`config.mk`:
```
export PLATFORM = ihp-sg13g2
export DESIGN_NAME = id_alu_decode
export DESIGN_NICKNAME = d
export VERILOG_FILES = /design/src/rtl/id_alu_decode.sv
export SDC_FILE = /design/constraint.sdc
export NUM_CORES = 1
export LEC_CHECK = 0
export ABC_CLOCK_PERIOD_IN_PS = 1200
export BUFFER_PORTS_ARGS = -buffer_cell sg13g2_buf_2
export CORE_MARGIN = 20
export CORE_UTILIZATION = 30
export DETAILED_ROUTE_END_ITERATION = 10
export GPL_TIMING_DRIVEN = 0
export MAX_ROUTING_LAYER = Metal4
export SLEW_MARGIN = 20
export SYNTH_ARGS = -nofsm -noshare
export SYNTH_HDL_FRONTEND = slang
export SYNTH_SLANG_ARGS = --single-unit
```
`constraint.sdc`:
```
create_clock -name clk -period 1.2 [get_ports clk]
set_input_delay 0 -clock clk [delete_from_list [all_inputs] [get_ports clk]]
set_output_delay 0 -clock clk [all_outputs]
set_load 0.01 [all_outputs]
```
`src/rtl/id_alu_decode.sv`:
```
// Registered ID-stage decoder: MIPS instruction -> EX-stage ALU op and operand controls,
// behind a main/skid register pair. Optional reserved-instruction flag: ID_DECODE_RI_EN.
module id_alu_decode (
   input  logic        clk,
   input  logic        resetn,
   input  logic        flush,
   input  logic        id_valid,
   output logic        id_ready,
   input  logic [31:0] id_instr,
   output logic        ex_valid,
   input  logic        ex_ready,
   output logic [4:0]  ex_alu_op,
   output logic [4:0]  ex_shamt,
   output logic [31:0] ex_imm,
   output logic        ex_use_imm,
   output logic        ex_ovf_en,
   output logic [4:0]  ex_rs,
   output logic [4:0]  ex_rt,
   output logic [4:0]  ex_dest,
   output logic        ex_reg_we
`ifdef ID_DECODE_RI_EN
   ,output logic       ex_ri
`endif
);

   localparam logic [4:0] OP_ADD  = 5'b00000;
   localparam logic [4:0] OP_SUB  = 5'b00001;
   localparam logic [4:0] OP_OR   = 5'b00010;
   localparam logic [4:0] OP_NOR  = 5'b00011;
   localparam logic [4:0] OP_XOR  = 5'b00100;
   localparam logic [4:0] OP_AND  = 5'b00101;
   localparam logic [4:0] OP_LUI  = 5'b00110;
   localparam logic [4:0] OP_SLL  = 5'b00111;
   localparam logic [4:0] OP_SRL  = 5'b01000;
   localparam logic [4:0] OP_SRA  = 5'b01001;
   localparam logic [4:0] OP_SLLV = 5'b01010;
   localparam logic [4:0] OP_SRLV = 5'b01011;
   localparam logic [4:0] OP_SRAV = 5'b01100;
   localparam logic [4:0] OP_SLT  = 5'b01101;
   localparam logic [4:0] OP_SLTU = 5'b01110;

   typedef struct packed {
      logic [4:0]  alu_op;
      logic [4:0]  shamt;
      logic [31:0] imm;
      logic        use_imm;
      logic        ovf_en;
      logic [4:0]  rs;
      logic [4:0]  rt;
      logic [4:0]  dest;
      logic        reg_we;
`ifdef ID_DECODE_RI_EN
      logic        ri;
`endif
   } bundle_t;

   logic [5:0]  w_opcode;
   logic [5:0]  w_funct;
   logic [4:0]  w_rs;
   logic [4:0]  w_rt;
   logic [4:0]  w_rd;
   logic [4:0]  w_shamt;
   logic [15:0] w_imm16;

   assign w_opcode = id_instr[31:26];
   assign w_rs     = id_instr[25:21];
   assign w_rt     = id_instr[20:16];
   assign w_rd     = id_instr[15:11];
   assign w_shamt  = id_instr[10:6];
   assign w_funct  = id_instr[5:0];
   assign w_imm16  = id_instr[15:0];

   logic        w_known;
   logic [4:0]  w_alu_op;
   logic        w_ovf;
   logic        w_use_imm;
   logic        w_zext;
   logic        w_we;
   logic [4:0]  w_dest;

   always_comb begin
      w_known   = 1'b1;
      w_alu_op  = OP_ADD;
      w_ovf     = 1'b0;
      w_use_imm = 1'b0;
      w_zext    = 1'b0;
      w_we      = 1'b1;
      w_dest    = w_rd;
      if (w_opcode == 6'b000000) begin
         case (w_funct)
            6'b100000: begin w_alu_op = OP_ADD; w_ovf = 1'b1; end
            6'b100001: w_alu_op = OP_ADD;
            6'b100010: begin w_alu_op = OP_SUB; w_ovf = 1'b1; end
            6'b100011: w_alu_op = OP_SUB;
            6'b100100: w_alu_op = OP_AND;
            6'b100101: w_alu_op = OP_OR;
            6'b100110: w_alu_op = OP_XOR;
            6'b100111: w_alu_op = OP_NOR;
            6'b101010: w_alu_op = OP_SLT;
            6'b101011: w_alu_op = OP_SLTU;
            6'b000000: w_alu_op = OP_SLL;
            6'b000010: w_alu_op = OP_SRL;
            6'b000011: w_alu_op = OP_SRA;
            6'b000100: w_alu_op = OP_SLLV;
            6'b000110: w_alu_op = OP_SRLV;
            6'b000111: w_alu_op = OP_SRAV;
            default:   w_known  = 1'b0;
         endcase
      end else begin
         w_use_imm = 1'b1;
         w_dest    = w_rt;
         case (w_opcode)
            6'b001000: begin w_alu_op = OP_ADD; w_ovf = 1'b1; end
            6'b001001: w_alu_op = OP_ADD;
            6'b001010: w_alu_op = OP_SLT;
            6'b001011: w_alu_op = OP_SLTU;
            6'b001100: begin w_alu_op = OP_AND; w_zext = 1'b1; end
            6'b001101: begin w_alu_op = OP_OR;  w_zext = 1'b1; end
            6'b001110: begin w_alu_op = OP_XOR; w_zext = 1'b1; end
            6'b001111: begin w_alu_op = OP_LUI; w_zext = 1'b1; end
            6'b100011: w_alu_op = OP_ADD;
            6'b101011: begin w_alu_op = OP_ADD; w_we = 1'b0; end
            default:   w_known  = 1'b0;
         endcase
      end
   end

   // Undecodable words become an inert bundle (no write, no trap, rt path, dest 0).
   bundle_t w_dec;

   always_comb begin
      w_dec       = '0;
      w_dec.rs    = w_rs;
      w_dec.rt    = w_rt;
      w_dec.shamt = w_shamt;
      if (w_known) begin
         w_dec.alu_op  = w_alu_op;
         w_dec.ovf_en  = w_ovf;
         w_dec.use_imm = w_use_imm;
         w_dec.dest    = w_dest;
         w_dec.imm     = w_zext ? {16'b0, w_imm16} : {{16{w_imm16[15]}}, w_imm16};
         w_dec.reg_we  = w_we && (w_dest != 5'd0);
      end else begin
`ifdef ID_DECODE_RI_EN
         w_dec.ri = 1'b1;
`endif
      end
   end

   // Handshake: a word transfers on a rising edge where valid && ready are both high;
   // valid never depends on ready, and a held bundle stays stable until it transfers.
   bundle_t r_m;
   bundle_t r_s;
   logic    r_m_valid;
   logic    r_s_valid;
   logic    w_accept;
   logic    w_m_free;

   assign w_accept = id_valid && !r_s_valid;
   assign w_m_free = !r_m_valid || ex_ready;

   always_ff @(posedge clk or negedge resetn) begin
      if (!resetn) begin
         r_m       <= '0;
         r_s       <= '0;
         r_m_valid <= 1'b0;
         r_s_valid <= 1'b0;
      end else if (flush) begin
         r_m_valid <= 1'b0;
         r_s_valid <= 1'b0;
      end else if (w_m_free) begin
         if (r_s_valid) begin
            r_m       <= r_s;
            r_m_valid <= 1'b1;
            r_s_valid <= 1'b0;
         end else if (w_accept) begin
            r_m       <= w_dec;
            r_m_valid <= 1'b1;
         end else begin
            r_m_valid <= 1'b0;
         end
      end else if (w_accept) begin
         r_s       <= w_dec;
         r_s_valid <= 1'b1;
      end
   end

   assign id_ready   = !r_s_valid;
   assign ex_valid   = r_m_valid;
   assign ex_alu_op  = r_m.alu_op;
   assign ex_shamt   = r_m.shamt;
   assign ex_imm     = r_m.imm;
   assign ex_use_imm = r_m.use_imm;
   assign ex_ovf_en  = r_m.ovf_en;
   assign ex_rs      = r_m.rs;
   assign ex_rt      = r_m.rt;
   assign ex_dest    = r_m.dest;
   assign ex_reg_we  = r_m.reg_we;
`ifdef ID_DECODE_RI_EN
   assign ex_ri      = r_m.ri;
`endif

endmodule
```
# Yosys cells after proc, flatten, opt, wreduce, memory -nomap -nowiden
# Cells that the tools add are included.
# word_totals
reg_bits	122
latchBits	0
mem_bits_rw	0
mem_bits_ro	0
in_bits	37
output_inout_bits	62
wordCells	93
mem_count	0
# op_classes
add_sub_neg	0
mul	0
div	0
magnitude_cmp	0
eq_ne	25
shifts	0
n_mux	28
bitwise	2
n_reduce_logical	18
# op_table
operator	n
60-bit 2-to-1 mux	2
6-bit equality test (second input constant)	12
4-bit one-hot mux with 13 select lines	1
6-bit by 4-bit equality test with 1-bit output (second input constant)	8
34-bit 2-to-1 mux	1
32-bit 2-to-1 mux	1
4-bit one-hot mux with 6 select lines	1
6-bit by 3-bit equality test with 1-bit output (second input constant)	3
1-bit 2-to-1 mux	18
16-bit OR reduction	1
5-bit 2-to-1 mux	3
6-bit by 2-bit equality test with 1-bit output (second input constant)	2
6-bit zero test	2
10-bit OR reduction	1
6-bit 2-to-1 mux	1
3-bit AND reduction	2
5-bit nonzero test	1
2-bit nonzero test	2
2-bit OR reduction	2
4-bit OR reduction	1
3-bit nonzero test	1
1-bit logical AND	2
1-bit zero test	2
1-bit inverter	2
1-bit logical OR	1

# Logic depth before layout (Yosys ltp)
# Gate-level depths: netlist of the first run.
# logic_depth
ltp_word	8
mapped_depth	8
depth_no_buf	5

# Worst setup path before layout of the first run
# Ideal clock, no wire load.
# synth_path
path_type	register to register
start	register r_m_valid (netlist: ex_valid)
end	register r_s[17] (netlist bit)
setup_ps	122
arrival_time_ps	982
required_time_ps	1078
path_slack_ps	96
stages_incl_launch_ff	7
path_buffers	2
cell_sequence	dfrbpq_1 -> nand2b_1 -> nor3_1 -> and2_1 -> buf_1 -> buf_1 -> mux2_1
# synth_between
elab_chain_len	4
# synth_lines
item	line	source
start: declaration	154	logic r_m_valid;
start signal: assignment	166	r_m_valid <= 1'b0;
start signal: assignment	169	r_m_valid <= 1'b0;
start signal: assignment	174	r_m_valid <= 1'b1;
1-bit zero test	160	assign w_m_free = !r_m_valid || ex_ready;
1-bit logical OR	160	
1-bit inverter (no source line)	n/a	
3-bit AND reduction (no source line)	n/a	
end signal: assignment	183	r_s <= w_dec;
end: declaration	153	bundle_t r_s;
# No other way between the ends.
# A chain may end at the register's enable or synchronous reset.

# Final worst setup path of the first run
# layout_path
start	input port ex_ready
end	register r_s[2] (netlist bit)
# layout_between
elab_chain_len	3
# layout_lines
item	line	source
start: declaration	11	input logic ex_ready,
1-bit logical OR	160	
1-bit inverter (no source line)	n/a	
3-bit AND reduction (no source line)	n/a	
# No other way between the ends.

==> metrics.yaml, run 1 <==
synthesis.area_um2: 8370
globalRouteOverflowTotal: 0
synthMuxAreaShare: 0.0455
insertedDiodeCount: 0
ys_top_cells_by_area: "sg13g2_dfrbpq_1 53%, sg13g2_o21ai_1 9.6%, sg13g2_nand2_1 5.6%"
grt.metal4_usage: 0
detail_route.wirelength_um: 21400
area.growth.synth_to_final_pct: 32.4
worstSetupEndpointType: "flip-flop"
design.final.nets: 753
slew_viol_final: 0
netlist_cell_types: 29
ff2ff_setup_slack_ns: 0.07
cts_sinks: 90
antenna_violations_before_repair: 0
gp_routability_congestion: 0.615
clock_tree.htree_level_count: 4
layout-drive-gt1-share: 0.222
r2r_start: "ex_valid"
synth.most_common_cell: "sg13g2_dfrbpq_1"
fillers: 1692
achievable-frequency_ghz: 0.872
clock_path_buffers: 2
final.min_clock_period_ns: 1.15
final_min_period_over_clock_period: 0.956
grt_most_used_layer: "Metal2"
fin_skew_ns: 0.00304
final_design_area_no_fill_um2: 11100
worst_setup_path_start_kind: "input pin"
ir_drop_mv: 8.69
r2r_end: "r_s[2]"
syn_avg_cell_area_um2: 16.1
synth_comb_area_leader: "compound AO/OA/AOI/OAI gates"
tightestPinTransition_ns: 0.279
synthXorXnorAreaFrac: 0.00173
timing_worst_setup_path_type: "input pin to flip-flop"
setup-violations-final: 0
maxSlewHeadroom: 0.889
synth_top_area_cell: "sg13g2_dfrbpq_1"
critPathLaunch: "ex_ready"
count_of_max_cap_constraint_violations: 0
grt_pass1_wl_um: 32200
routed_wire_length_per_instance_um: 29.8
vias_per_cell: 6.01
synth-warning-count: 1
worst_skew_late_latency_ns: 0.30
dieArea_um2: 42900
worstHoldPathCells: 4
clk_root_buffer_cell: "sg13g2_buf_8"
rows: 43
quantity_of_i_o_buffers_inserted_on_ports: 91
antenna_violating_nets_post_route: 0
total_leakage_power_nw: 1070
yosys-top-cells-count: "90 x sg13g2_dfrbpq_1, 89 x sg13g2_o21ai_1, 65 x sg13g2_nand2_1"
postSynthCellCount: 520
finalHoldWorstSlack_ns: 0.0203
grt_pass1_vias: 4564
initial_core_util: 0.309
die_w_um: 207
hold_violations: 0
critical_path.max_fanout: 8
yosys_register_bits: 90
area_share_of_the_largest_cell_type_after_synthesis: 0.527
grt_max_degree: 17
fin_total_pwr_mw: 8.53
synth_compound_gate_area_share: 0.180
route.detailed.drc: 0
post-dp-hpwl_um: 16900
drt_pass1_iterations: 4
violations: "fanout limit"
hold_path.class: "input pin to flip-flop"
drv_fanout: 1
globalRouteTotalUtil: 0.0934
outcome: "finished with violations"
post_synth_and_or_nand_nor_area_fraction: 0.170
ys_seq_area_frac: 0.527
well_tap_count: 0
io_pins: 99
worst_setup_path_endpoint: "r_s[2]"
fp.coreArea_um2: 27100
reg2regPathDepth: 8
worst-endpoint-arrival_ns: 1.30
critical_path_required_ns: 1.36
cts_tree: "built"
power_density_nw_per_um2: 770
placement.cell_area_um2: 9570
num_vias: 4327
synth_nets: 557
metal3_usage: 0.111
clkSlewWorstSetupHoldPaths_ns: 0.03
drtIter0Drc: 189
cts-buffers-inserted: 17
metal2_demand_to_capacity_share_in_global_routing: 0.164
die_y_um: 207
synth_flop_cell: "sg13g2_dfrbpq_1"
power breakdown:
part / internal (mW) / switching, mW
clock: 2.01 / 0.929
sequential: 4.54 / 0.129
combinational: 0.445 / 0.476
total: 7.00 / 1.53
placed cells by master, fill, tap and decap left out, drive strengths merged, types with 6 or more instances in the layout:
cell / count
dlygate4sd3: 32
a22oi: 19
inv: 33
buf: 221
nor4: 7
nand2b: 6
mux2: 21
a21oi: 47
nor3: 7
nor2b: 23
nor2: 13
and3: 11
nand2: 65
dfrbpq: 90
and2: 13
o21ai: 89
worst min path at each step:
stage,start,to,slack (ns)
2_1_floorplan,flush,ex_valid,0.05
3_3_place_gp,flush,ex_valid,0.15
3_5_place_dp,flush,ex_valid,0.15
4_1_cts,id_instr[4],r_s[22],0.007
5_1_grt,id_instr[4],r_s[22],0.03
6_report,id_instr[30],ex_use_imm,0.02
layer usage:
layer	share of wire	wire length [um]	vias to the layer above
Metal1	-	-	2221
Metal2	0.53	11300	2044
Metal3	0.46	9900	62
Metal4	0.013	270	0
Metal5	0	0	-
through the flow:
step	TNS, ns	worst slack [ns]	utilization	std cells
6_report	0	0.0533	0.409	720
5_1_grt	-0.00381	-0.00381	0.409	720
4_1_cts	0	0.00291	0.406	718
3_5_place_dp	-11.54	-0.261	0.354	663
3_3_place_gp	-18.67	-0.214	0.340	611
2_1_floorplan	0	0.0960	-	520
state kept, by name, indices dropped and copies added, names as in the netlist, 4 cells and up:
signal and flops:
ex_shamt 5, ex_imm 17, ex_alu_op 4, r_s 44, ex_dest 5, ex_rs 5
ex_rt 5
logic make-up after synthesis:
| kind of cell | count (synthesis) |
|---|---|
| and+or+nand+nor | 161 |
| muxes | 21 |
| buffers and inverters | 86 |
| DFF | 90 |
| other | 1 |
| xor gates and xnor gates | 1 |
| AOI/OAI and AO/OA | 160 |
area by class of cell:
class	instances	area [um2]	share of cell area
multi-input cells	343	3350	0.302
flip-flops and latches	90	4410	0.398
repair buffers	178	1890	0.171
tie cells	1	7.26	0.000655
clock buffers	17	749	0.0676
inverters	27	147	0.0133
clock inverters	6	32.7	0.00295
plain buffers	58	490	0.0442
repair_timing:
action                     in CTS  in global routing
pin swaps                       1                  4
setup endpoints to repair      76                 74
setup buffers                   1                  2
hold buffers                   32                  0
hold endpoints to repair       60                  0
gates resized for setup        34                 21
critical path: stages:
cell                  delay (ns)
sg13g2_dlygate4sd3_1        0.36
sg13g2_buf_2                0.08
sg13g2_nand2b_2             0.13
sg13g2_nor3_2               0.09
sg13g2_nand2_1              0.06
sg13g2_buf_1                0.11
sg13g2_buf_4                0.12
sg13g2_buf_1                0.11
sg13g2_buf_4                0.12
sg13g2_o21ai_1              0.11
No activity file was read; power rests on OpenSTA's default activity.
==> inputs of run 2 (changes only) <==
--- a/config.mk
+++ b/config.mk
@@ -7,11 +7,14 @@
 export LEC_CHECK = 0
 export ABC_CLOCK_PERIOD_IN_PS = 1200
 export BUFFER_PORTS_ARGS = -buffer_cell sg13g2_buf_2
+export CELL_PAD_IN_SITES_DETAIL_PLACEMENT = 0
+export CELL_PAD_IN_SITES_GLOBAL_PLACEMENT = 1
 export CORE_MARGIN = 20
 export CORE_UTILIZATION = 30
 export DETAILED_ROUTE_END_ITERATION = 10
 export GPL_TIMING_DRIVEN = 0
 export MAX_ROUTING_LAYER = Metal4
+export PLACE_DENSITY_LB_ADDON = 0.1
 export SLEW_MARGIN = 20
 export SYNTH_ARGS = -nofsm -noshare
 export SYNTH_HDL_FRONTEND = slang
==> run 2 against run 1 <==
  * The run still ends with fanout limit unresolved
  * Register-to-register slack improved by 0.03 ns
  * Cell area is 1.3% higher
  * Routed wire length up 7.1%
  * Cell count grew 0.42%
  * Critical path type is now flip-flop to flip-flop
  * Critical endpoint is now ex_alu_op[1]
  * Largest cell class unchanged
==> metrics.yaml, run 2 (synthesized netlist as in run 1, its figures left out) <==
gp_routability_congestion: 0.619
worst_path_largest_cell_delay_ns: 0.19
antenna_violations_before_repair: 0
well_tap_count: 0
design.final.nets: 756
clock_tree.htree_level_count: 4
globalRouteTotalUtil: 0.0999
quantity_of_i_o_buffers_inserted_on_ports: 91
clkSlewWorstSetupHoldPaths_ns: 0.03
cts-buffers-inserted: 17
tightestPinTransition_ns: 0.274
cts_tree: "built"
grt_pass1_vias: 4659
finalHoldWorstSlack_ns: 0.00876
grt_max_degree: 17
area.growth.synth_to_final_pct: 34.1
most-common-layout-cells: "116 x sg13g2_buf_2, 89 x sg13g2_o21ai_1, 88 x sg13g2_dfrbpq_1"
min_from: "id_instr[0]"
fillers: 1762
post-dp-hpwl_um: 18200
critical_path.max_fanout: 8
timing.critical_path.buf_inv: 2
utilization_after_layout: 0.415
insertedDiodeCount: 0
worst_skew_late_latency_ns: 0.31
ff2ff_setup_slack_ns: 0.1
fp.coreArea_um2: 27100
dieArea_um2: 42900
fin_total_pwr_mw: 8.57
globalRouteOverflowTotal: 0
power_density_nw_per_um2: 764
critical_path_required_ns: 1.40
r2r_start: "ex_valid"
layout.area.seq_um2: 4410
r2r_end: "ex_alu_op[1]"
worst-endpoint-arrival_ns: 1.30
maxSlewHeadroom: 0.891
hold_path.class: "input pin to flip-flop"
detail_route.wirelength_um: 23000
initial_core_util: 0.309
slew_viol_final: 0
die_w_um: 207
cp_top_family: "simple AND/OR/NAND/NOR gates"
layout-drive-gt1-share: 0.239
cts_sinks: 90
hold_violations: 0
achievable-frequency_ghz: 0.909
multiInputGateArea_um2: 3370
drv_fanout: 1
worstHoldPathCells: 4
count_of_max_cap_constraint_violations: 0
reg2regPathDepth: 7
route.detailed.drc: 0
crit_chain: "nor2b_2 > nor3_2 > buf_2 > buf_1 > nand3_1 > o21ai_1 > a21o_1"
worst_setup_path_start_kind: "flip-flop"
antenna_violating_nets_post_route: 0
vias_per_cell: 6.04
routed_wire_length_per_instance_um: 31.7
clk_root_buffer_cell: "sg13g2_buf_8"
grt_pass1_wl_um: 33800
layout_commonest_cell: "sg13g2_buf_2"
io_pins: 99
drt_pass1_iterations: 4
cp_slowest_cell: "sg13g2_dfrbpq_2"
num_vias: 4367
largest_reg_by_ff_count: "r_s"
ir_drop_mv: 6.28
drtIter0Drc: 211
largest_reg_flops: 44
fin_skew_ns: 0.0239
total_leakage_power_nw: 1050
hold-path-endpoint: "r_s[18]"
final.min_clock_period_ns: 1.10
die_y_um: 207
timing_worst_setup_path_type: "flip-flop to flip-flop"
violations: "fanout limit"
final_min_period_over_clock_period: 0.917
worstSetupEndpointType: "flip-flop"
unrepaired_setup_endpoints_after_global_routing: "no"
clock_path_buffers: 2
rows: 43
setup-violations-final: 0
outcome: "finished with violations"
-- run 2: changes by cell type in the layout (fill, tap and decap cells not counted), sizes merged --
cell         previous run  this run
buf                   221       222
dlygate4sd3            32        34
-- run 2: worst min-delay path, cell delays in order --
cell and delay, ns:
sg13g2_buf_2 0.07, sg13g2_buf_1 0.10, sg13g2_nand2_1 0.04, sg13g2_o21ai_1 0.05
-- run 2: metrics by stage --
| stage | setup TNS, ns | instance area [um2] | std cells | setup slack (ns) |
|---|---|---|---|---|
| floorplan | 0 | 8370 | 520 | 0.0960 |
| global placement | -26.10 | 9200 | 611 | -0.267 |
| detailed placement | -15.38 | 9570 | 662 | -0.282 |
| CTS | 0 | 11000 | 717 | 0.0118 |
| global route | 0 | 11200 | 723 | 0.00109 |
| finish | 0 | 11200 | 723 | 0.0999 |
-- run 2: routing by layer --
layer | GRT usage | part of all wire | routed length, um
Metal2 | 0.177 | 0.53 | 12300
Metal5 | - | 0 | 0
Metal4 | 0.00157 | 0.016 | 378
Metal3 | 0.117 | 0.45 | 10300
-- run 2: worst max-delay path by stage --
stage,startpoint,end,slack [ns],depth (start not counted)
after floorplan,ex_valid,r_s[17],0.1,6
after global placement,resetn,ex_imm[9],-0.27,1
after detailed placement,r_s_valid,ex_imm[0],-0.28,8
after CTS,ex_valid,r_s[15],0.01,8
after global routing,ex_valid,ex_imm[0],0.001,7
final,ex_valid,ex_alu_op[1],0.1,7
-- run 2: what timing repair did --
action,CTS,global route
gates cloned,0,0
gates resized for setup,44,33
endpoints found under the setup margin,78,75
pin swaps,1,4
endpoints found under the hold margin,57,4
hold buffers,31,3
setup buffers,2,4
-- run 2: report_power, final --
group / internal (mW) / switching (mW) / total, mW
clock network: 2.01 / 0.960 / 2.97
logic: 0.457 / 0.478 / 0.935
registers: 4.54 / 0.121 / 4.66
-- run 2: final cells by class --
cell class / count / share of cell area
sequential: 90 / 0.393
multi-input combinational: 343 / 0.300
timing repair buffer: 182 / 0.179
clock buffer: 17 / 0.0668
buffer: 57 / 0.0441
inverter: 27 / 0.0133
clock inverter: 6 / 0.00291
tie: 1 / 0.000647
==> inputs of run 3 (changes only) <==
--- a/config.mk
+++ b/config.mk
@@ -5,6 +5,7 @@
 export SDC_FILE = /design/constraint.sdc
 export NUM_CORES = 1
 export LEC_CHECK = 0
+export ABC_AREA = 1
 export ABC_CLOCK_PERIOD_IN_PS = 1200
 export BUFFER_PORTS_ARGS = -buffer_cell sg13g2_buf_2
 export CELL_PAD_IN_SITES_DETAIL_PLACEMENT = 0
==> run 3 against run 2 <==
  * Sequential power increased by 5.6%
  * The flow still finishes with violations (fanout limit)
  * Critical path depth increased by 3
  * Cell count increased by 3.0%
  * Utilization decreased by 0.40 points
  * Power increased by 5.5%
  * Routed wire length decreased by 3.8%
  * Largest power group unchanged
  * Cell area decreased by 0.95%
==> metrics.yaml, run 3 <==
outcome: "finished with violations"
violations: "fanout limit"
ys_seq_area_frac: 0.526
routed_wire_length_per_instance_um: 29.6
most-common-layout-cells: "110 x sg13g2_buf_2, 88 x sg13g2_dfrbpq_1, 83 x sg13g2_nand2_1"
synth-warning-count: 1
ir_drop_mv: 14.8
worst_skew_late_latency_ns: 0.31
internal_power_mw: 7.32
utilization_after_layout: 0.411
critPathLaunch: "r_s_valid"
r2r_start: "r_s_valid"
synth_top_area_cell: "sg13g2_dfrbpq_1"
final_min_period_over_clock_period: 0.941
layout-drive-gt1-share: 0.259
clock_path_buffers: 2
wirelength_metal2_um: 12000
achievable-frequency_ghz: 0.886
p_seq_frac: 0.544
r2r_end: "ex_dest[0]"
post-route-worst-setup-slack_ns: 0.0713
quantity_of_i_o_buffers_inserted_on_ports: 96
rows: 43
final.min_clock_period_ns: 1.13
power.share.switching: 0.191
metal4_length_um: 225
route.detailed.drc: 0
postSynthCellCount: 547
synth.most_common_cell: "sg13g2_dfrbpq_1"
critical_path_required_ns: 1.38
worst_setup_path_start_kind: "flip-flop"
antenna_violations_before_repair: 0
total_leakage_power_nw: 1070
dieArea_um2: 42900
metal3WireLength_um: 9840
pre_cts_slack_ns: -0.619
hold_violations: 0
syn_avg_cell_area_um2: 15.3
ff2ff_setup_slack_ns: 0.07
clock_tree.htree_level_count: 4
fin_skew_ns: 0.0108
netSwitchingPower_mw: 1.73
worst-endpoint-arrival_ns: 1.31
post-dp-hpwl_um: 17100
well_tap_count: 0
largest_reg_flops: 44
yosys_register_bits: 90
design.final.nets: 778
globalRouteOverflowTotal: 0
area_share_of_the_largest_cell_type_after_synthesis: 0.526
grt_pass1_vias: 4555
setup-violations-final: 0
grt_max_degree: 17
die_y_um: 207
num_vias: 4229
layout_commonest_cell: "sg13g2_buf_2"
power_density_nw_per_um2: 814
cts_tree: "built"
pwr-share-comb: 0.126
vias_per_cell: 5.68
detail_route.wirelength_um: 22100
count_of_max_cap_constraint_violations: 0
largest_reg_by_ff_count: "r_s"
globalRouteTotalUtil: 0.0977
fillers: 1715
cts_sinks: 90
initial_core_util: 0.310
synth_flop_cell: "sg13g2_dfrbpq_1"
antenna_violating_nets_post_route: 0
critical_path.max_fanout: 8
cts-buffers-inserted: 17
hold_path.class: "input pin to flip-flop"
slew_viol_final: 0
tightestPinTransition_ns: 0.252
drtIter0Drc: 172
clk_root_buffer_cell: "sg13g2_buf_8"
timing_worst_setup_path_type: "flip-flop to flip-flop"
clkSlewWorstSetupHoldPaths_ns: 0.03
reg2regPathDepth: 10
netlist_cell_types: 24
maxSlewHeadroom: 0.899
gp_routability_congestion: 0.609
io_pins: 99
clock_power_share: 0.331
synthesis.area_um2: 8380
die_w_um: 207
yosys-top-cells-count: "90 x sg13g2_dfrbpq_1, 84 x sg13g2_nand2_1, 73 x sg13g2_inv_1"
grt_pass1_wl_um: 33000
drv_fanout: 1
worstSetupEndpointType: "flip-flop"
area.growth.synth_to_final_pct: 32.6
ys_top_cells_by_area: "sg13g2_dfrbpq_1 53%, sg13g2_nand2_1 7.3%, sg13g2_o21ai_1 7.3%"
insertedDiodeCount: 0
synth_nets: 584
fp.coreArea_um2: 27100
drt_pass1_iterations: 4
worst_setup_path_endpoint: "ex_dest[0]"
[run 3: changes by cell type in the layout (fill, tap and decap cells not counted), sizes merged, moves of 13 or more]
cell / previous run / this run
nand2: 65 / 96
and2: 13 / 0
nor2: 13 / 30
o21ai: 89 / 67
nor2b: 23 / 4
nand3: 4 / 42
inv: 33 / 84
[run 3: worst max-delay path: stages, from the launching register on]
cell,delay (ns)
sg13g2_dfrbpq_2,0.18
sg13g2_buf_8,0.08
sg13g2_inv_4,0.04
sg13g2_a21oi_2,0.06
sg13g2_nand2_2,0.04
sg13g2_buf_8,0.08
sg13g2_buf_4,0.09
sg13g2_buf_4,0.12
sg13g2_buf_2,0.10
sg13g2_buf_4,0.13
sg13g2_a22oi_1,0.08
[run 3: how the worst min path moves through the flow]
stage / endpoint / cells past startpoint / start
after detailed placement: ex_imm[7] / 3 / id_instr[7]
final: ex_imm[5] / 5 / id_instr[5]
after global routing: r_s[23] / 4 / id_instr[5]
after floorplan: ex_alu_op[0] / 0 / resetn
after global placement: r_s[21] / 3 / id_instr[3]
after CTS: ex_imm[5] / 5 / id_instr[5]
[run 3: power groups by stage]
stage               registers [mW]  logic, mW  clock network (mW)
finish                        4.92       1.14                2.99
global route                  4.95       1.27                3.17
detailed placement            4.95       1.06                   0
floorplan                     4.97      0.496                   0
global placement              4.96       1.01                   0
CTS                           4.92       1.15                3.05
[run 3: repair_timing]
action	CTS	global route
hold endpoints to repair	57	0
setup endpoints to repair	79	62
hold buffers	29	0
gates resized for setup	35	18
setup buffers	1	1
pin swaps	1	3
[run 3: final cells by class]
class	count	area (um2)	share of cell area
Inverter	78	439	0.0395
Buffer	50	555	0.0499
Tie cell	1	7.26	0.000653
Clock inverter	6	32.7	0.00294
Multi-Input combinational cell	328	3070	0.276
Sequential cell	90	4410	0.397
Timing Repair Buffer	175	1850	0.166
Clock buffer	17	749	0.0674
[run 3: through the flow]
stage	power, mW	hold slack [ns]	instance area (um2)	TNS (ns)	cells
after floorplan	5.47	0.0970	8380	0	547
after global placement	5.97	0.189	9250	-21.21	643
after detailed placement	6.02	0.198	9600	-26.64	691
after CTS	9.12	0.00419	11000	0	744
after global routing	9.40	0.0342	11100	-0.0375	745
final	9.05	0.0170	11100	0	745
[run 3: cell families (layout without fill, tap and decap cells)]
group	after synthesis	after routing	synth area share
compound gates	128	128	0.144
mux	16	16	0.0346
flops	90	90	0.526
buf+inv	128	326	0.110
other cells	1	1	0.000866
simple gates	184	184	0.184
[run 3: per-layer routing]
| layer | GRT usage | part of all wire | up-vias |
|---|---|---|---|
| Metal3 | 0.113 | 0.45 | 42 |
| Metal1 | - | - | 2231 |
| Metal4 | 0 | 0.010 | 0 |
| Metal2 | 0.175 | 0.54 | 1956 |
| Metal5 | - | 0 | - |
